Note: the PDK is modified. The flow below ran on IHP SG13G2 with a modified .lib file, in which the cells' delays, pin capacitances and power were randomly rescaled. The results are therefore not those of the original IHP SG13G2. The other PDK files (.lef, .gds, wire RC) are unchanged.

`src/rtl/hardwired_control_unit_pkg.sv`:
```
// Shared definitions for the hardwired control unit: opcodes, ALU codes,
// state encoding and the decoded control word.
package cpu_ctrl_pkg;

  localparam int OPW  = 5;
  localparam int ALUW = 4;

  localparam logic [OPW-1:0] OP_LD   = 5'b00000;
  localparam logic [OPW-1:0] OP_LDI  = 5'b00001;
  localparam logic [OPW-1:0] OP_ST   = 5'b00010;
  localparam logic [OPW-1:0] OP_ADD  = 5'b00011;
  localparam logic [OPW-1:0] OP_SUB  = 5'b00100;
  localparam logic [OPW-1:0] OP_AND  = 5'b00101;
  localparam logic [OPW-1:0] OP_OR   = 5'b00110;
  localparam logic [OPW-1:0] OP_ADDI = 5'b01100;
  localparam logic [OPW-1:0] OP_ANDI = 5'b01101;
  localparam logic [OPW-1:0] OP_ORI  = 5'b01110;
  localparam logic [OPW-1:0] OP_BR   = 5'b10010;
  localparam logic [OPW-1:0] OP_JR   = 5'b10011;
  localparam logic [OPW-1:0] OP_IN   = 5'b10110;
  localparam logic [OPW-1:0] OP_OUT  = 5'b10111;
  localparam logic [OPW-1:0] OP_NOP  = 5'b11010;
  localparam logic [OPW-1:0] OP_HALT = 5'b11011;

  localparam logic [ALUW-1:0] ALU_ADD = 4'd0;
  localparam logic [ALUW-1:0] ALU_SUB = 4'd1;
  localparam logic [ALUW-1:0] ALU_AND = 4'd2;
  localparam logic [ALUW-1:0] ALU_OR  = 4'd3;

  typedef enum logic [3:0] {
    S_RST  = 4'd0,
    S_T0   = 4'd1,
    S_T1   = 4'd2,
    S_T2   = 4'd3,
    S_T3   = 4'd4,
    S_T4   = 4'd5,
    S_T5   = 4'd6,
    S_T6   = 4'd7,
    S_T7   = 4'd8,
    S_HALT = 4'd9
  } state_e;

  typedef struct packed {
    logic [ALUW-1:0] alu_op;
    logic illegal, run, ba_out, r_out, r_in, grc, grb, gra;
    logic write, read, inc_pc, con_in, outport_in, y_in, ir_in, mdr_in;
    logic pc_in, z_in, mar_in, c_out, inport_out, mdr_out, zlow_out, zhi_out, pc_out;
  } ctrl_t;

  function automatic logic is_mem_op(input logic [OPW-1:0] op);
    return (op == OP_LD) || (op == OP_LDI) || (op == OP_ST);
  endfunction

  function automatic logic is_alu_r_op(input logic [OPW-1:0] op);
    return (op == OP_ADD) || (op == OP_SUB) || (op == OP_AND) || (op == OP_OR);
  endfunction

  function automatic logic is_alu_i_op(input logic [OPW-1:0] op);
    return (op == OP_ADDI) || (op == OP_ANDI) || (op == OP_ORI);
  endfunction

  function automatic logic [ALUW-1:0] alu_sel(input logic [OPW-1:0] op);
    case (op)
      OP_SUB:          return ALU_SUB;
      OP_AND, OP_ANDI: return ALU_AND;
      OP_OR,  OP_ORI:  return ALU_OR;
      default:         return ALU_ADD;
    endcase
  endfunction

endpackage

```
`src/rtl/hardwired_control_unit_if.sv`:
```
// Datapath-facing bundle: instruction/status inputs and every control strobe.
interface hardwired_control_unit_if;
  import cpu_ctrl_pkg::*;

  logic [31:0]     IR;
  logic            BranchMet, MemReady;
  logic            PCout, Zhiout, Zlowout, MDRout, InPortout, Cout;
  logic            MARin, Zin, PCin, MDRin, IRin, Yin, OutPortin, CONIn;
  logic            IncPC, Read, Write;
  logic            Gra, Grb, Grc, Rin, Rout, BAout;
  logic [ALUW-1:0] alu_op;
  logic            Run, Illegal;

  modport master (
    input  IR, BranchMet, MemReady,
    output PCout, Zhiout, Zlowout, MDRout, InPortout, Cout,
           MARin, Zin, PCin, MDRin, IRin, Yin, OutPortin, CONIn,
           IncPC, Read, Write, Gra, Grb, Grc, Rin, Rout, BAout,
           alu_op, Run, Illegal
  );

  modport slave (
    output IR, BranchMet, MemReady,
    input  PCout, Zhiout, Zlowout, MDRout, InPortout, Cout,
           MARin, Zin, PCin, MDRin, IRin, Yin, OutPortin, CONIn,
           IncPC, Read, Write, Gra, Grb, Grc, Rin, Rout, BAout,
           alu_op, Run, Illegal
  );
endinterface

```
`src/rtl/hardwired_control_unit_decode.sv`:
```
// Moore output decode: maps state + opcode (+ BranchMet in the branch
// commit step) to the full control word.
module control_decode
  import cpu_ctrl_pkg::*;
(
  input  state_e         state,
  input  logic [OPW-1:0] opcode,
  input  logic           branch_met,
  output ctrl_t          ctrl
);

  logic mem_op, alu_r, alu_i;

  always_comb begin
    mem_op = is_mem_op(opcode);
    alu_r  = is_alu_r_op(opcode);
    alu_i  = is_alu_i_op(opcode);
    ctrl   = '0;
    ctrl.run = (state != S_RST) && (state != S_HALT);
    case (state)
      S_T0: begin
        ctrl.pc_out = 1'b1; ctrl.mar_in = 1'b1; ctrl.inc_pc = 1'b1; ctrl.z_in = 1'b1;
      end
      S_T1: begin
        ctrl.zlow_out = 1'b1; ctrl.pc_in = 1'b1; ctrl.read = 1'b1; ctrl.mdr_in = 1'b1;
      end
      S_T2: begin
        ctrl.mdr_out = 1'b1; ctrl.ir_in = 1'b1;
      end
      S_T3: begin
        if (mem_op) begin
          ctrl.grb = 1'b1; ctrl.ba_out = 1'b1; ctrl.y_in = 1'b1;
        end else if (alu_r || alu_i) begin
          ctrl.grb = 1'b1; ctrl.r_out = 1'b1; ctrl.y_in = 1'b1;
        end else if (opcode == OP_BR) begin
          ctrl.gra = 1'b1; ctrl.r_out = 1'b1; ctrl.con_in = 1'b1;
        end else if (opcode == OP_JR) begin
          ctrl.gra = 1'b1; ctrl.r_out = 1'b1; ctrl.pc_in = 1'b1;
        end else if (opcode == OP_IN) begin
          ctrl.inport_out = 1'b1; ctrl.gra = 1'b1; ctrl.r_in = 1'b1;
        end else if (opcode == OP_OUT) begin
          ctrl.gra = 1'b1; ctrl.r_out = 1'b1; ctrl.outport_in = 1'b1;
        end else begin
          ctrl.illegal = 1'b1;
        end
      end
      S_T4: begin
        if (mem_op || alu_i) begin
          ctrl.c_out = 1'b1; ctrl.z_in = 1'b1; ctrl.alu_op = alu_sel(opcode);
        end else if (alu_r) begin
          ctrl.grc = 1'b1; ctrl.r_out = 1'b1; ctrl.z_in = 1'b1; ctrl.alu_op = alu_sel(opcode);
        end else if (opcode == OP_BR) begin
          ctrl.pc_out = 1'b1; ctrl.y_in = 1'b1;
        end
      end
      S_T5: begin
        if (opcode == OP_LDI || alu_r || alu_i) begin
          ctrl.zlow_out = 1'b1; ctrl.gra = 1'b1; ctrl.r_in = 1'b1;
        end else if (opcode == OP_LD || opcode == OP_ST) begin
          ctrl.zlow_out = 1'b1; ctrl.mar_in = 1'b1;
        end else if (opcode == OP_BR) begin
          ctrl.c_out = 1'b1; ctrl.z_in = 1'b1;
        end
      end
      S_T6: begin
        if (opcode == OP_LD) begin
          ctrl.read = 1'b1; ctrl.mdr_in = 1'b1;
        end else if (opcode == OP_ST) begin
          ctrl.gra = 1'b1; ctrl.r_out = 1'b1; ctrl.mdr_in = 1'b1;
        end else if (opcode == OP_BR) begin
          ctrl.zlow_out = 1'b1; ctrl.pc_in = branch_met;
        end
      end
      S_T7: begin
        if (opcode == OP_LD) begin
          ctrl.mdr_out = 1'b1; ctrl.gra = 1'b1; ctrl.r_in = 1'b1;
        end else if (opcode == OP_ST) begin
          ctrl.write = 1'b1;
        end
      end
      default: ;
    endcase
  end

endmodule

```
`src/rtl/hardwired_control_unit.sv`:
```
// Hardwired Moore control FSM for the single-bus CPU datapath; only the
// state is registered, every strobe is decoded from state and IR.
module hardwired_control_unit
  import cpu_ctrl_pkg::*;
(
  input  logic                     Clock,
  input  logic                     Clear,
  hardwired_control_unit_if.master bus
);

  state_e         state_q, state_d;
  logic [OPW-1:0] opcode;
  ctrl_t          ctrl;
  logic           unused_ir_bits;

  assign opcode         = bus.IR[31 -: OPW];
  assign unused_ir_bits = ^bus.IR[31-OPW:0];

  always_ff @(posedge Clock) begin
    if (Clear) state_q <= S_RST;
    else       state_q <= state_d;
  end

  // Memory steps (T1, ld-T6, st-T7) hold until MemReady; IR stays live from T3 on.
  always_comb begin
    state_d = state_q;
    case (state_q)
      S_RST: state_d = S_T0;
      S_T0:  state_d = S_T1;
      S_T1:  if (bus.MemReady) state_d = S_T2;
      S_T2: begin
        if (opcode == OP_NOP)       state_d = S_T0;
        else if (opcode == OP_HALT) state_d = S_HALT;
        else                        state_d = S_T3;
      end
      S_T3: state_d = (is_mem_op(opcode) || is_alu_r_op(opcode) || is_alu_i_op(opcode)
                       || opcode == OP_BR) ? S_T4 : S_T0;
      S_T4: state_d = S_T5;
      S_T5: state_d = (opcode == OP_LD || opcode == OP_ST || opcode == OP_BR) ? S_T6 : S_T0;
      S_T6: begin
        if (opcode == OP_LD)      state_d = bus.MemReady ? S_T7 : S_T6;
        else if (opcode == OP_ST) state_d = S_T7;
        else                      state_d = S_T0;
      end
      S_T7: state_d = (opcode == OP_ST && !bus.MemReady) ? S_T7 : S_T0;
      S_HALT: state_d = S_HALT;
      default: state_d = S_RST;
    endcase
  end

  control_decode u_decode (
    .state      (state_q),
    .opcode     (opcode),
    .branch_met (bus.BranchMet),
    .ctrl       (ctrl)
  );

  assign bus.PCout     = ctrl.pc_out;
  assign bus.Zhiout    = ctrl.zhi_out;
  assign bus.Zlowout   = ctrl.zlow_out;
  assign bus.MDRout    = ctrl.mdr_out;
  assign bus.InPortout = ctrl.inport_out;
  assign bus.Cout      = ctrl.c_out;
  assign bus.MARin     = ctrl.mar_in;
  assign bus.Zin       = ctrl.z_in;
  assign bus.PCin      = ctrl.pc_in;
  assign bus.MDRin     = ctrl.mdr_in;
  assign bus.IRin      = ctrl.ir_in;
  assign bus.Yin       = ctrl.y_in;
  assign bus.OutPortin = ctrl.outport_in;
  assign bus.CONIn     = ctrl.con_in;
  assign bus.IncPC     = ctrl.inc_pc;
  assign bus.Read      = ctrl.read;
  assign bus.Write     = ctrl.write;
  assign bus.Gra       = ctrl.gra;
  assign bus.Grb       = ctrl.grb;
  assign bus.Grc       = ctrl.grc;
  assign bus.Rin       = ctrl.r_in;
  assign bus.Rout      = ctrl.r_out;
  assign bus.BAout     = ctrl.ba_out;
  assign bus.alu_op    = ctrl.alu_op;
  assign bus.Run       = ctrl.run;
  assign bus.Illegal   = ctrl.illegal;

endmodule

```
`src/flat_wrapper.sv`:
```
// flat-port wrapper written by rule: the top's interface ports become plain ports
module hardwired_control_unit_flat import cpu_ctrl_pkg::*;
  (Clock, Clear, bus_IR, bus_BranchMet, bus_MemReady, bus_PCout, bus_Zhiout, bus_Zlowout, bus_MDRout, bus_InPortout, bus_Cout, bus_MARin, bus_Zin, bus_PCin, bus_MDRin, bus_IRin, bus_Yin, bus_OutPortin, bus_CONIn, bus_IncPC, bus_Read, bus_Write, bus_Gra, bus_Grb, bus_Grc, bus_Rin, bus_Rout, bus_BAout, bus_alu_op, bus_Run, bus_Illegal);
  hardwired_control_unit_if bus_i ();
  input  logic Clock;
  input  logic Clear;
  input wire logic [$bits(bus_i.IR)-1:0] bus_IR;
  input wire logic [$bits(bus_i.BranchMet)-1:0] bus_BranchMet;
  input wire logic [$bits(bus_i.MemReady)-1:0] bus_MemReady;
  output wire logic [$bits(bus_i.PCout)-1:0] bus_PCout;
  output wire logic [$bits(bus_i.Zhiout)-1:0] bus_Zhiout;
  output wire logic [$bits(bus_i.Zlowout)-1:0] bus_Zlowout;
  output wire logic [$bits(bus_i.MDRout)-1:0] bus_MDRout;
  output wire logic [$bits(bus_i.InPortout)-1:0] bus_InPortout;
  output wire logic [$bits(bus_i.Cout)-1:0] bus_Cout;
  output wire logic [$bits(bus_i.MARin)-1:0] bus_MARin;
  output wire logic [$bits(bus_i.Zin)-1:0] bus_Zin;
  output wire logic [$bits(bus_i.PCin)-1:0] bus_PCin;
  output wire logic [$bits(bus_i.MDRin)-1:0] bus_MDRin;
  output wire logic [$bits(bus_i.IRin)-1:0] bus_IRin;
  output wire logic [$bits(bus_i.Yin)-1:0] bus_Yin;
  output wire logic [$bits(bus_i.OutPortin)-1:0] bus_OutPortin;
  output wire logic [$bits(bus_i.CONIn)-1:0] bus_CONIn;
  output wire logic [$bits(bus_i.IncPC)-1:0] bus_IncPC;
  output wire logic [$bits(bus_i.Read)-1:0] bus_Read;
  output wire logic [$bits(bus_i.Write)-1:0] bus_Write;
  output wire logic [$bits(bus_i.Gra)-1:0] bus_Gra;
  output wire logic [$bits(bus_i.Grb)-1:0] bus_Grb;
  output wire logic [$bits(bus_i.Grc)-1:0] bus_Grc;
  output wire logic [$bits(bus_i.Rin)-1:0] bus_Rin;
  output wire logic [$bits(bus_i.Rout)-1:0] bus_Rout;
  output wire logic [$bits(bus_i.BAout)-1:0] bus_BAout;
  output wire logic [$bits(bus_i.alu_op)-1:0] bus_alu_op;
  output wire logic [$bits(bus_i.Run)-1:0] bus_Run;
  output wire logic [$bits(bus_i.Illegal)-1:0] bus_Illegal;
  assign bus_i.IR = bus_IR;
  assign bus_i.BranchMet = bus_BranchMet;
  assign bus_i.MemReady = bus_MemReady;
  assign bus_PCout = bus_i.PCout;
  assign bus_Zhiout = bus_i.Zhiout;
  assign bus_Zlowout = bus_i.Zlowout;
  assign bus_MDRout = bus_i.MDRout;
  assign bus_InPortout = bus_i.InPortout;
  assign bus_Cout = bus_i.Cout;
  assign bus_MARin = bus_i.MARin;
  assign bus_Zin = bus_i.Zin;
  assign bus_PCin = bus_i.PCin;
  assign bus_MDRin = bus_i.MDRin;
  assign bus_IRin = bus_i.IRin;
  assign bus_Yin = bus_i.Yin;
  assign bus_OutPortin = bus_i.OutPortin;
  assign bus_CONIn = bus_i.CONIn;
  assign bus_IncPC = bus_i.IncPC;
  assign bus_Read = bus_i.Read;
  assign bus_Write = bus_i.Write;
  assign bus_Gra = bus_i.Gra;
  assign bus_Grb = bus_i.Grb;
  assign bus_Grc = bus_i.Grc;
  assign bus_Rin = bus_i.Rin;
  assign bus_Rout = bus_i.Rout;
  assign bus_BAout = bus_i.BAout;
  assign bus_alu_op = bus_i.alu_op;
  assign bus_Run = bus_i.Run;
  assign bus_Illegal = bus_i.Illegal;
  hardwired_control_unit u_core (.Clock(Clock), .Clear(Clear), .bus(bus_i));
endmodule
```
`config.mk`:
```
export PLATFORM = ihp-sg13g2
export DESIGN_NAME = hardwired_control_unit_flat
export DESIGN_NICKNAME = d
export VERILOG_FILES = /design/src/rtl/hardwired_control_unit_pkg.sv /design/src/rtl/hardwired_control_unit_if.sv /design/src/rtl/hardwired_control_unit_decode.sv /design/src/rtl/hardwired_control_unit.sv /design/src/flat_wrapper.sv
export SDC_FILE = /design/constraint.sdc
export NUM_CORES = 1
export LEC_CHECK = 0
export BUFFER_PORTS_ARGS = -buffer_cell sg13g2_buf_2
export CELL_PAD_IN_SITES_DETAIL_PLACEMENT = 1
export CELL_PAD_IN_SITES_GLOBAL_PLACEMENT = 2
export CORE_MARGIN = 17
export CORE_UTILIZATION = 25
export DETAILED_ROUTE_END_ITERATION = 7
export GPL_TIMING_DRIVEN = 1
export LIB_FILES = /design/modified/sg13g2_stdcell_typ_1p20V_25C.lib
export PLACE_DENSITY = 0.87
export SLEW_MARGIN = 20
export SYNTH_ARGS = -nofsm -noshare
export SYNTH_HDL_FRONTEND = slang
export SYNTH_HIERARCHICAL = 1
export SYNTH_SLANG_ARGS = --single-unit
```
`constraint.sdc`:
```
create_clock -name Clock -period 2.22 [get_ports Clock]
set_input_delay 0.444 -clock Clock [delete_from_list [all_inputs] [get_ports Clock]]
set_output_delay 0.444 -clock Clock [all_outputs]
set_load 0.005 [all_outputs]
```
`ihp-sg13g2_excerpts/config.mk`:
```
# Excerpt of ihp-sg13g2/config.mk
# A value set with ?= is a default, which the design's own settings replace.
export DONT_USE_CELLS += \
sg13g2_lgcp_1 \
sg13g2_sighold \
sg13g2_slgcp_1 \
sg13g2_dfrbp_2
export IO_PLACER_V ?= Metal2
export IO_PLACER_H ?= Metal3
export MIN_ROUTING_LAYER    ?= Metal2
export MAX_ROUTING_LAYER    ?= Metal5
```
`ihp-sg13g2_excerpts/tech.lef`:
```
# Excerpt of ihp-sg13g2/lef/sg13g2_tech.lef
LAYER Metal2
  TYPE ROUTING ;
  DIRECTION VERTICAL ;
  PITCH 0.48 ;
  WIDTH 0.20 ;
END Metal2
LAYER Metal3
  TYPE ROUTING ;
  DIRECTION HORIZONTAL ;
  PITCH 0.42 ;
  WIDTH 0.20 ;
END Metal3
LAYER Metal4
  TYPE ROUTING ;
  DIRECTION VERTICAL ;
  PITCH 0.48 ;
  WIDTH 0.20 ;
END Metal4
LAYER Metal5
  TYPE ROUTING ;
  DIRECTION HORIZONTAL ;
  PITCH 0.42 ;
  WIDTH 0.20 ;
END Metal5
# Excerpt of ihp-sg13g2/lef/sg13g2_stdcell.lef
SITE CoreSite
  CLASS CORE ;
  SIZE 0.48 BY 3.78 ;
END CoreSite
```
`ihp-sg13g2_excerpts/setRC.tcl`:
```
# Excerpt of ihp-sg13g2/setRC.tcl
# Resistance in kohm and capacitance in pF, per um of wire. Final timing uses extracted values instead.
set_layer_rc -layer Metal2 -resistance 2.53519E-03 -capacitance 1.69121E-04
set_layer_rc -layer Metal3 -resistance 1.54329E-03 -capacitance 1.82832E-04
set_layer_rc -layer Metal4 -resistance 6.31424E-04 -capacitance 1.66454E-04
set_layer_rc -layer Metal5 -resistance 6.84051E-04 -capacitance 8.57431E-05
set_wire_rc -signal -resistance 2.07259E-03 -capacitance 1.73072E-04
set_wire_rc -clock -resistance 2.48603E-03 -capacitance 1.44812E-04
```
`ihp-sg13g2_excerpts/modified/cells.lib`:
```
/* modified .lib: these are not the original PDK's values */
/* An excerpt, not the whole library; the values are the modified ones that the flow read. Cells:
   for some kinds of gate, the type with the most total area after synthesis of the first run. It
   also covers part of the worst setup path after synthesis of the first run. Delay tables are given
   for some arcs of that path, cut to the rows and columns near its slews and loads. Further tables
   are examples, with their first few index points only. Everything else is left out. */
/* /design/modified/sg13g2_stdcell_typ_1p20V_25C.lib (modified) */
library (sg13g2_stdcell_typ_1p20V_25C) {
  delay_model : table_lookup;
  capacitive_load_unit (1,pf);
  leakage_power_unit : "1pW";
  time_unit : "1ns";
  voltage_unit : "1V";
  input_threshold_pct_fall : 50;
  input_threshold_pct_rise : 50;
  nom_voltage : 1.2;
  output_threshold_pct_fall : 50;
  output_threshold_pct_rise : 50;
  slew_lower_threshold_pct_fall : 20;
  slew_lower_threshold_pct_rise : 20;
  slew_upper_threshold_pct_fall : 80;
  slew_upper_threshold_pct_rise : 80;
  power_lut_template (POWER_7x7ds1) {
    variable_1 : input_transition_time;
    variable_2 : total_output_net_capacitance;
  }
  lu_table_template (TIMING_DELAY_7x7ds1) {
    variable_1 : input_net_transition;
    variable_2 : total_output_net_capacitance;
  }
  power_lut_template (passive_POWER_7x1ds1) {
    variable_1 : input_transition_time;
  }
  cell (sg13g2_a21oi_1) {
    area : 9.072;
    cell_leakage_power : 168.281;
    pin (Y) {
      direction : "output";
      function : "!((A1*A2)+B1)";
      timing () {
        related_pin : "A1";
        timing_sense : negative_unate;
        timing_type : combinational;
        cell_rise (TIMING_DELAY_7x7ds1) {
          index_1 ("0.0186, 0.0966, 0.174");
          index_2 ("0.001, 0.0234");
          values ( \
            "0.0403428, 0.153685", \
            "0.0624771, 0.181599", \
            "0.0745935, 0.205069" \
          );
        }
      }
      internal_power () {
        related_pin : "B1";
        rise_power (POWER_7x7ds1) {
          index_1 ("0.0186, 0.0966");
          index_2 ("0.001, 0.0234, 0.039");
          values ( \
            "0.00143311, 0.00171904, 0.00169266", \
            "0.00139512, 0.00156001, 0.0015907" \
          );
        }
      }
    }
    pin (A1) {
      direction : "input";
      capacitance : 0.00337559;
    }
    pin (A2) {
      direction : "input";
      capacitance : 0.00341543;
    }
    pin (B1) {
      direction : "input";
      capacitance : 0.00322368;
    }
  }
  cell (sg13g2_and2_1) {
    area : 9.072;
    cell_leakage_power : 242.194;
    pin (X) {
      direction : "output";
      function : "(A*B)";
      timing () {
        related_pin : "B";
        timing_sense : positive_unate;
        timing_type : combinational;
        cell_rise (TIMING_DELAY_7x7ds1) {
          index_1 ("0.0966, 0.174");
          index_2 ("0.001, 0.0234");
          values ( \
            "0.120103, 0.202269", \
            "0.144975, 0.228554" \
          );
        }
      }
    }
    pin (A) {
      direction : "input";
      capacitance : 0.00340703;
    }
    pin (B) {
      direction : "input";
      capacitance : 0.0033984;
    }
  }
  cell (sg13g2_buf_2) {
    area : 9.072;
    cell_leakage_power : 197.884;
    pin (X) {
      direction : "output";
      function : "A";
      timing () {
        related_pin : "A";
        timing_sense : positive_unate;
        timing_type : combinational;
        cell_rise (TIMING_DELAY_7x7ds1) {
          index_1 ("0.0186, 0.0966");
          index_2 ("0.001, 0.0468, 0.078");
          values ( \
            "0.0745708, 0.167849, 0.226056", \
            "0.124366, 0.219082, 0.277225" \
          );
        }
      }
    }
    pin (A) {
      direction : "input";
      capacitance : 0.00256687;
    }
  }
  cell (sg13g2_dfrbpq_1) {
    area : 48.9888;
    cell_leakage_power : 770.879;
    pin (Q) {
      direction : "output";
      function : "IQ";
      timing () {
        related_pin : "CLK";
        timing_sense : non_unate;
        timing_type : rising_edge;
        cell_rise (TIMING_DELAY_7x7ds1) {
          index_1 ("0.0186, 0.0966, 0.174");
          index_2 ("0.001, 0.0234");
          values ( \
            "0.2204, 0.312394", \
            "0.273375, 0.36618", \
            "0.309568, 0.402202" \
          );
        }
      }
    }
    pin (CLK) {
      direction : "input";
      capacitance : 0.0026035;
      internal_power () {
        rise_power (passive_POWER_7x1ds1) {
          index_1 ("0.0186, 0.0966");
          values ( \
            "0.00762229, 0.00735574" \
          );
        }
      }
    }
    pin (D) {
      direction : "input";
      capacitance : 0.00133444;
    }
    pin (RESET_B) {
      direction : "input";
      capacitance : 0.00478146;
    }
    ff (IQ,IQN) {
      clear : "RESET_B'";
      clocked_on : "CLK";
      next_state : "D";
    }
  }
  cell (sg13g2_inv_1) {
    area : 5.4432;
    cell_leakage_power : 85.6844;
    pin (Y) {
      direction : "output";
      function : "!(A)";
      timing () {
        related_pin : "A";
        timing_sense : negative_unate;
        timing_type : combinational;
        cell_rise (TIMING_DELAY_7x7ds1) {
          index_1 ("0.0186, 0.0966");
          index_2 ("0.001, 0.0234");
          values ( \
            "0.0250889, 0.103574", \
            "0.0485967, 0.155402" \
          );
        }
      }
    }
    pin (A) {
      direction : "input";
      capacitance : 0.00338359;
    }
  }
  cell (sg13g2_mux2_1) {
    area : 18.144;
    cell_leakage_power : 367.045;
    pin (X) {
      direction : "output";
      function : "(!S*A0)+(S*A1)";
      timing () {
        related_pin : "A0";
        timing_sense : positive_unate;
        timing_type : combinational;
        cell_rise (TIMING_DELAY_7x7ds1) {
          index_1 ("0.0186, 0.0966, 0.174");
          index_2 ("0.001, 0.0234, 0.039");
          values ( \
            "0.0839835, 0.159055, 0.206242", \
            "0.121735, 0.19716, 0.24445", \
            "0.147425, 0.2238, 0.271242" \
          );
        }
      }
    }
    pin (A0) {
      direction : "input";
      capacitance : 0.00344788;
    }
    pin (A1) {
      direction : "input";
      capacitance : 0.00357692;
    }
    pin (S) {
      direction : "input";
      capacitance : 0.00626238;
    }
  }
  cell (sg13g2_nand2b_1) {
    area : 9.072;
    cell_leakage_power : 178.779;
    pin (Y) {
      direction : "output";
      function : "!(!A_N*B)";
      timing () {
        related_pin : "A_N";
        timing_sense : positive_unate;
        timing_type : combinational;
        cell_rise (TIMING_DELAY_7x7ds1) {
          index_1 ("0.0186, 0.0966, 0.174");
          index_2 ("0.001, 0.0234, 0.039");
          values ( \
            "0.0635497, 0.143427, 0.196522", \
            "0.104238, 0.184812, 0.238135", \
            "0.1299, 0.21121, 0.26445" \
          );
        }
      }
    }
    pin (A_N) {
      direction : "input";
      capacitance : 0.00244398;
    }
    pin (B) {
      direction : "input";
      capacitance : 0.00329765;
    }
  }
  cell (sg13g2_nor2_1) {
    area : 7.2576;
    cell_leakage_power : 167.505;
    pin (Y) {
      direction : "output";
      function : "!(A+B)";
      timing () {
        related_pin : "A";
        timing_sense : negative_unate;
        timing_type : combinational;
        cell_rise (TIMING_DELAY_7x7ds1) {
          index_1 ("0.0186, 0.0966, 0.174");
          index_2 ("0.001, 0.0234");
          values ( \
            "0.0650192, 0.268021", \
            "0.101696, 0.316262", \
            "0.121625, 0.358354" \
          );
        }
      }
    }
    pin (A) {
      direction : "input";
      capacitance : 0.00297987;
    }
    pin (B) {
      direction : "input";
      capacitance : 0.00286068;
    }
  }
  cell (sg13g2_o21ai_1) {
    area : 9.072;
    cell_leakage_power : 168.431;
    pin (Y) {
      direction : "output";
      function : "!((A1+A2)*B1)";
      timing () {
        related_pin : "A2";
        timing_sense : negative_unate;
        timing_type : combinational;
        cell_rise (TIMING_DELAY_7x7ds1) {
          index_1 ("0.0186, 0.0966");
          index_2 ("0.001, 0.0234");
          values ( \
            "0.0754441, 0.27911", \
            "0.113388, 0.32507" \
          );
        }
      }
      internal_power () {
        related_pin : "B1";
        rise_power (POWER_7x7ds1) {
          index_1 ("0.0186, 0.0966, 0.174");
          index_2 ("0.001, 0.0234, 0.039");
          values ( \
            "0.00191602, 0.00249704, 0.00248842", \
            "0.0017425, 0.00223001, 0.0022741", \
            "0.00191025, 0.00206635, 0.00222062" \
          );
        }
      }
    }
    pin (A1) {
      direction : "input";
      capacitance : 0.00306811;
    }
    pin (A2) {
      direction : "input";
      capacitance : 0.00303995;
    }
    pin (B1) {
      direction : "input";
      capacitance : 0.00292076;
    }
  }
  cell (sg13g2_or2_1) {
    area : 9.072;
    cell_leakage_power : 181.534;
    pin (X) {
      direction : "output";
      function : "(A+B)";
      timing () {
        related_pin : "A";
        timing_sense : positive_unate;
        timing_type : combinational;
        cell_fall (TIMING_DELAY_7x7ds1) {
          index_1 ("0.0186, 0.0966, 0.174, 0.3294");
          index_2 ("0.001, 0.0234");
          values ( \
            "0.141874, 0.240785", \
            "0.186795, 0.286964", \
            "0.21817, 0.320914", \
            "0.263673, 0.371645" \
          );
        }
      }
    }
    pin (A) {
      direction : "input";
      capacitance : 0.002765;
    }
    pin (B) {
      direction : "input";
      capacitance : 0.00257277;
    }
  }
  cell (sg13g2_or4_1) {
    area : 14.5152;
    pin (X) {
      direction : "output";
      function : "(A+B+C+D)";
      timing () {
        related_pin : "A";
        timing_sense : positive_unate;
        timing_type : combinational;
        cell_fall (TIMING_DELAY_7x7ds1) {
          index_1 ("0.0186, 0.0966");
          index_2 ("0.001, 0.0234");
          values ( \
            "0.285077, 0.418137", \
            "0.32514, 0.458168" \
          );
        }
      }
    }
    pin (A) {
      direction : "input";
      capacitance : 0.00289839;
    }
    pin (B) {
      direction : "input";
      capacitance : 0.00279681;
    }
    pin (C) {
      direction : "input";
      capacitance : 0.00276012;
    }
    pin (D) {
      direction : "input";
      capacitance : 0.00266816;
    }
  }
  cell (sg13g2_tiehi) {
    area : 7.2576;
    cell_leakage_power : 76.6473;
    pin (L_HI) {
      direction : "output";
      function : "1";
    }
  }
  cell (sg13g2_xnor2_1) {
    area : 14.5152;
    cell_leakage_power : 262.935;
    pin (Y) {
      direction : "output";
      function : "!(A^B)";
      timing () {
        related_pin : "A";
        timing_sense : non_unate;
        timing_type : combinational;
        cell_rise (TIMING_DELAY_7x7ds1) {
          index_1 ("0.0186, 0.0966");
          index_2 ("0.001, 0.0234");
          values ( \
            "0.0766985, 0.262845", \
            "0.115532, 0.308202" \
          );
        }
      }
    }
    pin (A) {
      direction : "input";
      capacitance : 0.00635262;
    }
    pin (B) {
      direction : "input";
      capacitance : 0.00574979;
    }
  }
}
```
The following results are with the modified .lib, not the original.
=== The excerpt's cells in the synthesized netlist of the first run ===
{| class="wikitable"
|+ Instances and area
! library cell !! count !! area of all instances (µm²)
|-
| dfrbpq_1 || 4 || 196.0
|-
| a21oi_1 || 11 || 99.8
|-
| o21ai_1 || 11 || 99.8
|-
| nor2_1 || 13 || 94.3
|-
| nand2b_1 || 10 || 90.7
|-
| inv_1 || 14 || 76.2
|-
| or2_1 || 6 || 54.4
|-
| or4_1 || 3 || 43.5
|-
| and2_1 || 4 || 36.3
|-
| buf_2 || 4 || 36.3
|-
| mux2_1 || 2 || 36.3
|-
| xnor2_1 || 2 || 29.0
|-
| tiehi || 1 || 7.3
|-
| other types (21) || 76 || 798.1
|-
| total || 161 || 1698.1
|}

=== Slew, load and delay along the worst setup path after synthesis of the first run ===
Ideal clock, no wire load.

* Path kind: in2out
* Input arrival: 0.4440 ns

{| class="wikitable"
|+ Arcs
! library cell !! timing arc !! transitions !! input transition (ns) !! fanout !! load (pF) !! cell delay (ns) !! arrival at the output (ns)
|-
| or4_1 || A to X || fall to fall || 0.0000 || 4 || 0.0113 || 0.3369 || 0.7809
|-
| or2_1 || A to X || fall to fall || 0.1050 || 2 || 0.0063 || 0.2139 || 0.9948
|-
| o21ai_1 || A2 to Y || fall to rise || 0.0591 || 1 || 0.0035 || 0.1181 || 1.1128
|-
| and2_1 || B to X || rise to rise || 0.0987 || 1 || 0.0050 || 0.1355 || 1.2483
|}

* Arrival: 1.2483 ns
* Data required time: 1.7760 ns
* Slack: 0.5277 ns

The following results are with the modified .lib, not the original.
==> out/qor.csv, run 1 <==
stage,metric,value,unit
floorplan,Die Wd,116,um
worst_hold_path,worst hold start,Clear,
cts,worst-skew pair later-pin latency,0.21,ns
timing,max-fanout violation count,0,
timing,Worst Tran Pin Value,0.335,ns
cts,Max Buffers Root-to-Sink,2,
route,WL final,4.84,mm
global_routing,largest net degree at the start of global routing,9,
cts,clock-pin transition on the worst setup and hold timing paths,0.04,ns
synth,largest family of logic cells by synthesized area,simple AND/OR/NAND/NOR gates,
timing,maximum clock rate,479,MHz
synth,"Seq/Total Area, Yosys",11.5,%
place,half-perimeter wire length after placement,4.12,mm
cts,post-CTS sizing,0,
route,routed vias,1228,
worst_setup_path,worst path bufs/invs,2,
worst_setup_path,"critical path, cell by cell",buf_2 -> or4_1 -> or2_1 -> o21ai_1 -> and2_1 -> buf_2,
timing,Fin Clk Skew,0.00179,ns
worst_setup_path,critical path type,in2out,
worst_setup_path,Worst Path Arrival,1.64,ns
cts,Sink Count,4,
route,Routed Antenna Nets,0,
synth,Main synth FF type,dfrbpq_1,
timing,final hold vios,0,
pwr,Pint,158,uW
worst_setup_path,most frequent CP cell,buf_2,
final_layout,P&R area growth vs syn,26.0,%
global_routing,number of global-route vias before repair,1331,
route,WL Metal4,21,um
worst_setup_path,worst-path maximum fanout,8,
pwr,sw frac,39.8,%
floorplan,Core Area,0.00652,mm2
final_layout,leading registers by flop count,u_core/state_q x4,
worst_setup_path,Critical R2R Launch,u_core/state_q[1],
flow_run,Max Cap Viol,0,
timing,final setup fails,0,
timing,fin crit period,2.09,ns
synth,Compound-Gate Fraction of Synth Area,17.3,%
worst_setup_path,Startpoint Class,input pin,
pwr,Clock power frac,21.9,%
final_layout,# nets final,251,
synth,Mapped Avg Cell Area,10.5,um2
place,post-placement worst setup slack,0.129,ns
worst_hold_path,Min-Delay Path Class,in2reg,
synth,Synth Cell Area,0.00170,mm2
synth,mux contribution to synthesized area,2.14,%
synth,Netlist cell types,34,
worst_setup_path,family with the most delay on the worst path,simple AND/OR/NAND/NOR gates,
synth,post-synthesis simple-gate area fraction,56.4,%
cts,CTS tree,built,
synth,Yosys reg bits,4,
timing,setup_tns,0,ns
pwr,Gate power share,48.3,%
timing,setup ws final,0.131,ns
cts,Hold Buf Count CTS,0,
floorplan,# IOs,65,
pwr,Psw,104,uW
cts,CTS buffer count,3,
route,Via density,5.77,
pwr,Max VDD drop,1.04,mV
floorplan,die footprint,0.0136,mm2
pwr,P_leak,0.339,uW
route,wl on Metal2,2.61,mm
floorplan,Chip Height,116,um
final_layout,ANT cells,0,
cts,CTS H-tree depth,1,
route,top layer used by detailed routing,Metal4,
outcome,status,completed,
worst_setup_path,Worst Setup End Kind,output port,
global_routing,initial antenna violation count,0,
synth,warnings from Yosys,5,
timing,Final Hold Slack,0.379,ns
cts,setup repair bufs after CTS,0,
worst_setup_path,Worst path max stage delay,0.44,ns
worst_setup_path,CP required,1.78,ns
global_routing,first-pass GRT wire length,7.63,mm
pwr,Flop pwr share,29.7,%
timing,max_slew headroom,86.6,%
timing,RSZ-0062 raised after global routing,false,
route,routed len/inst,22.7,um
floorplan,starting density of the core,26.1,%
worst_setup_path,CP startpoint,bus_IR[29],
cts,CTS root buf,buf_4,
route,Iter 0 DRT Violations,49,
global_routing,gr usage total,4.77,%
timing,Final Cycle Share,94.1,%
pwr,PwrDens,123,mW/mm2
place,gpl congestion,0.485,
route,First-pass DRT Iterations,7,
synth,xor and xnor area share after synthesis,1.71,%
global_routing,grt total ovfl,0,
floorplan,# Taps,0,
route,DRC,0,
final_layout,share of layout cells above drive strength 1,22.1,%
place,Port Buffer Count,34,
route,Metal3 WL,2.21,mm
worst_setup_path,Critical-path top delay cell,or4_1,
timing,Max Slew Vio Count,0,
final_layout,max reg flops,4,
synth,Synth Instances,161,
floorplan,Rows,21,
final_layout,Top reg by flops,u_core/state_q,
-- area by class of cell --
| cell class | instances | area (um2) |
|---|---|---|
| Clock buffer | 3 | 43.5 |
| Inverter | 14 | 76.2 |
| Fill cell | 550 | 4380 |
| Sequential cell | 4 | 198 |
| Multi-Input combinational cell | 131 | 1320 |
| Timing Repair Buffer | 54 | 454 |
| Tie cell | 7 | 50.8 |
-- metrics by stage --
stage | instance area, um2 | utilization, % | cells | total power, uW
2_1_floorplan | 1730 | - | 166 | 158
3_5_place_dp | 2100 | 32.2 | 211 | 206
4_1_cts | 2140 | 32.9 | 214 | 265
6_report | 2140 | 32.8 | 213 | 263
5_1_grt | 2140 | 32.8 | 213 | 285
3_3_place_gp | 2100 | 32.2 | 211 | 204
-- power by group through the flow --
stage	clock, uW	combinational (uW)	sequential (uW)
final	57.6	127	78.0
after global routing	63.0	143	79.0
after CTS	58.9	128	78.2
after detailed placement	0	127	78.9
after global placement	0	125	78.6
after floorplan	0	79.1	78.6
-- cell usage in the layout (no fill, tap or decap), drive strengths merged, types with 2 or more instances in the layout --
cell     n
dfrbpq   4
tiehi    4
nand2   12
nor3     9
nand3b   2
nor2    14
nand4    8
a22oi    5
o21ai   11
or2      6
inv     14
mux2     2
a21o     2
a21oi   11
and4     2
or4      3
xnor2    2
nor4     5
buf     57
and2     4
nand2b  11
nor2b    9
tielo    3
nand3   10
-- cells by family (layout without fill, tap and decap cells) --
group                     Yosys count  after routing
and+or+nand+nor                    97             97
muxes                               2              2
DFF                                 4              4
other                               2              7
AOI/OAI and AO/OA                  30             30
xor gates and xnor gates            2              2
buffers and inverters              24             71
-- routing by layer --
layer | GRT usage [%] | vias up
Metal3 | 8.09 | 8
Metal1 | - | 659
Metal2 | 11.4 | 561
Metal4 | 0 | 0
Metal5 | 0 | -
-- worst reg2reg max path: cells and delay by family (launching register included) --
kind                   cells  stage delay, ns
and+or+nand+nor            3            0.80
DFF                        1            0.40
buffers and inverters      1            0.25
AOI/OAI and AO/OA          1            0.07
-- cell usage after synthesis (4+ instances only) --
| cell | n | area share, % |
|---|---|---|
| a21oi_1 | 11 | 5.9 |
| a22oi_1 | 5 | 3.2 |
| and2_1 | 4 | 2.1 |
| buf_1 | 4 | 1.7 |
| buf_2 | 4 | 2.1 |
| dfrbpq_1 | 4 | 12 |
| inv_1 | 14 | 4.5 |
| nand2_1 | 12 | 5.1 |
| nand2b_1 | 10 | 5.3 |
| nand3_1 | 10 | 5.3 |
| nand4_1 | 8 | 5.1 |
| nor2_1 | 13 | 5.6 |
| nor2b_1 | 7 | 3.7 |
| nor3_1 | 6 | 3.2 |
| o21ai_1 | 11 | 5.9 |
| or2_1 | 6 | 3.2 |
-- path summary, 6_finish.rpt --
check	cells after the start	endpoint	slack [ns]
worst max register to register	5	u_core/state_q[2]	0.52
worst min register to register	4	u_core/state_q[0]	0.75
worst min-delay path	2	u_core/state_q[1]	0.38
worst max-delay path	6	bus_Read	0.13
(Power assumes the default switching activity.)
==> run 2: changes to the inputs <==
CORE_UTILIZATION = 24   (was 25)
PLACE_DENSITY = 0.84   (was 0.87)
clock period = 2.1 ns   (was 2.22 ns; I/O delays follow)
The following results are with the modified .lib, not the original.
==> run 2 against run 1 <==
Compared with the run above:
- routed wire length is 4.7% higher
- design area is 2.5% higher
- total power is 9.8% higher
- critical endpoint unchanged
- clock power is 11% higher
- sequential power is 6.5% higher
==> out/qor.csv, run 2 (synthesized netlist as in run 1, its figures left out) <==
stage,metric,value,unit
outcome,status,completed,
worst_setup_path,Critical R2R Launch,u_core/state_q[3],
worst_setup_path,most frequent CP cell,buf_2,
cts,CTS tree,built,
worst_setup_path,worst r2r path cells,7,
place,half-perimeter wire length after placement,4.29,mm
final_layout,ANT cells,0,
cts,CTS H-tree depth,1,
worst_setup_path,Worst Setup End Kind,output port,
final_layout,max reg flops,4,
floorplan,# IOs,65,
route,routed vias,1245,
worst_setup_path,"critical path, cell by cell",buf_2 -> or4_1 -> or2_1 -> o21ai_1 -> and2_1 -> buf_2,
timing,max-fanout violation count,0,
timing,Final Cycle Share,96.0,%
place,Post-DP Area,0.00212,mm2
cts,CTS root buf,buf_4,
timing,final hold vios,0,
cts,CTS buffer count,3,
timing,final setup fails,0,
final_layout,"Design Area, Final",0.00219,mm2
cts,worst-skew pair later-pin latency,0.21,ns
final_layout,Layout Cells excl Fill,215,
route,DRC,0,
worst_setup_path,CP startpoint,bus_IR[30],
timing,Fin Clk Skew,0.00368,ns
global_routing,first-pass GRT wire length,8.08,mm
cts,Hold Buf Count CTS,0,
timing,setup ws final,0.0834,ns
place,Port Buffer Count,34,
cts,Max Buffers Root-to-Sink,2,
worst_setup_path,Crit Reg-Reg Endpoint,u_core/state_q[3],
global_routing,gr usage total,4.98,%
timing,fin crit period,2.02,ns
final_layout,Layout fillers,551,
worst_hold_path,worst hold start,Clear,
timing,RSZ-0062 raised after global routing,true,
pwr,PwrDens,131,mW/mm2
worst_setup_path,worst-path maximum fanout,7,
floorplan,Die Wd,118,um
timing,Worst Tran Pin Value,0.321,ns
worst_setup_path,Worst R2R Setup Slack,0.36,ns
global_routing,grt total ovfl,0,
pwr,P_leak,0.346,uW
timing,Final Hold Slack,0.351,ns
place,gpl congestion,0.472,
global_routing,number of global-route vias before repair,1310,
place,Cells after DPL,212,
timing,max_slew headroom,87.2,%
cts,post-CTS sizing,0,
worst_setup_path,crit path to,bus_Read,
route,Via density,5.79,
final_layout,Top reg by flops,u_core/state_q,
worst_setup_path,CP required,1.68,ns
route,Routed Antenna Nets,0,
final_layout,# nets final,253,
final_layout,most frequent cells in the layout,"35 x buf_2, 18 x buf_1, 14 x inv_1",
route,Iter 0 DRT Violations,38,
cts,Sink Count,4,
global_routing,initial antenna violation count,0,
cts,clock-pin transition on the worst setup and hold timing paths,0.04,ns
route,First-pass DRT Iterations,4,
floorplan,die footprint,0.0140,mm2
final_layout,share of layout cells above drive strength 1,25.1,%
worst_setup_path,Critical-path top delay cell,or4_1,
pwr,Total Power,288,uW
final_layout,P&R area growth vs syn,29.2,%
floorplan,Chip Height,118,um
timing,Max Slew Vio Count,0,
pwr,Max VDD drop,1.10,mV
final_layout,"commonest non-fill, non-tap cell in the layout",buf_2,
worst_setup_path,Worst Path Arrival,1.60,ns
flow_run,Max Cap Viol,0,
cts,setup repair bufs after CTS,0,
worst_hold_path,Min-Delay Path Class,in2reg,
place,post-placement worst setup slack,0.0467,ns
route,routed len/inst,23.5,um
route,WL final,5.06,mm
worst_setup_path,Startpoint Class,input pin,
floorplan,# Taps,0,
worst_setup_path,Worst path max stage delay,0.44,ns
global_routing,largest net degree at the start of global routing,9,
worst_setup_path,critical path type,in2out,
timing,maximum clock rate,496,MHz
floorplan,Core Area,0.00663,mm2
final_layout,leading registers by flop count,u_core/state_q x4,
floorplan,starting density of the core,25.6,%
floorplan,Rows,21,
==> run 2: changes by cell type in the layout (fill, tap and decap cells not counted), sizes merged <==
| cell | before | now |
|---|---|---|
| buf | 57 | 59 |
==> run 2: worst min path at each step <==
stage          depth (start not counted)           endpoint
3_5_place_dp                           2  u_core/state_q[1]
3_3_place_gp                           2  u_core/state_q[1]
6_report                               2  u_core/state_q[1]
4_1_cts                                2  u_core/state_q[1]
5_1_grt                                2  u_core/state_q[1]
2_1_floorplan                          1  u_core/state_q[1]
==> run 2: per-layer routing <==
layer | up-vias | wire length [um] | GRT usage (%)
Metal1 | 674 | - | -
Metal5 | - | 0 | 0
Metal3 | 3 | 2300 | 8.17
Metal2 | 568 | 2750 | 12.2
Metal4 | 0 | 7 | 0
==> run 2: worst max-delay path: cells and delay by family <==
family,cells,cell delay [ns]
buf+inv,2,0.22
compound gates,1,0.13
simple gates,3,0.82
==> run 2: power by group <==
group	total, uW	internal, uW	switching [uW]
sequential	83.1	76.8	6.33
combinational	141	52.3	88.6
clock	64.2	41.4	22.5
total	288	171	117
==> run 2: layout make-up <==
cell class                 count  area, um2  area share (%)
multi-input combinational    131       1330            60.8
timing repair buffer          56        492            22.4
sequential                     4        198            9.02
inverter                      14       76.2            3.47
tie                            7       50.8            2.32
clock buffer                   3       43.5            1.99
==> run 2: metrics by stage <==
| stage | utilization (%) | setup TNS, ns |
|---|---|---|
| detailed placement | 32.0 | 0 |
| finish | 33.1 | 0 |
| global placement | 32.0 | 0 |
| floorplan | - | 0 |
| global route | 33.1 | -0.0527 |
| CTS | 32.6 | 0 |
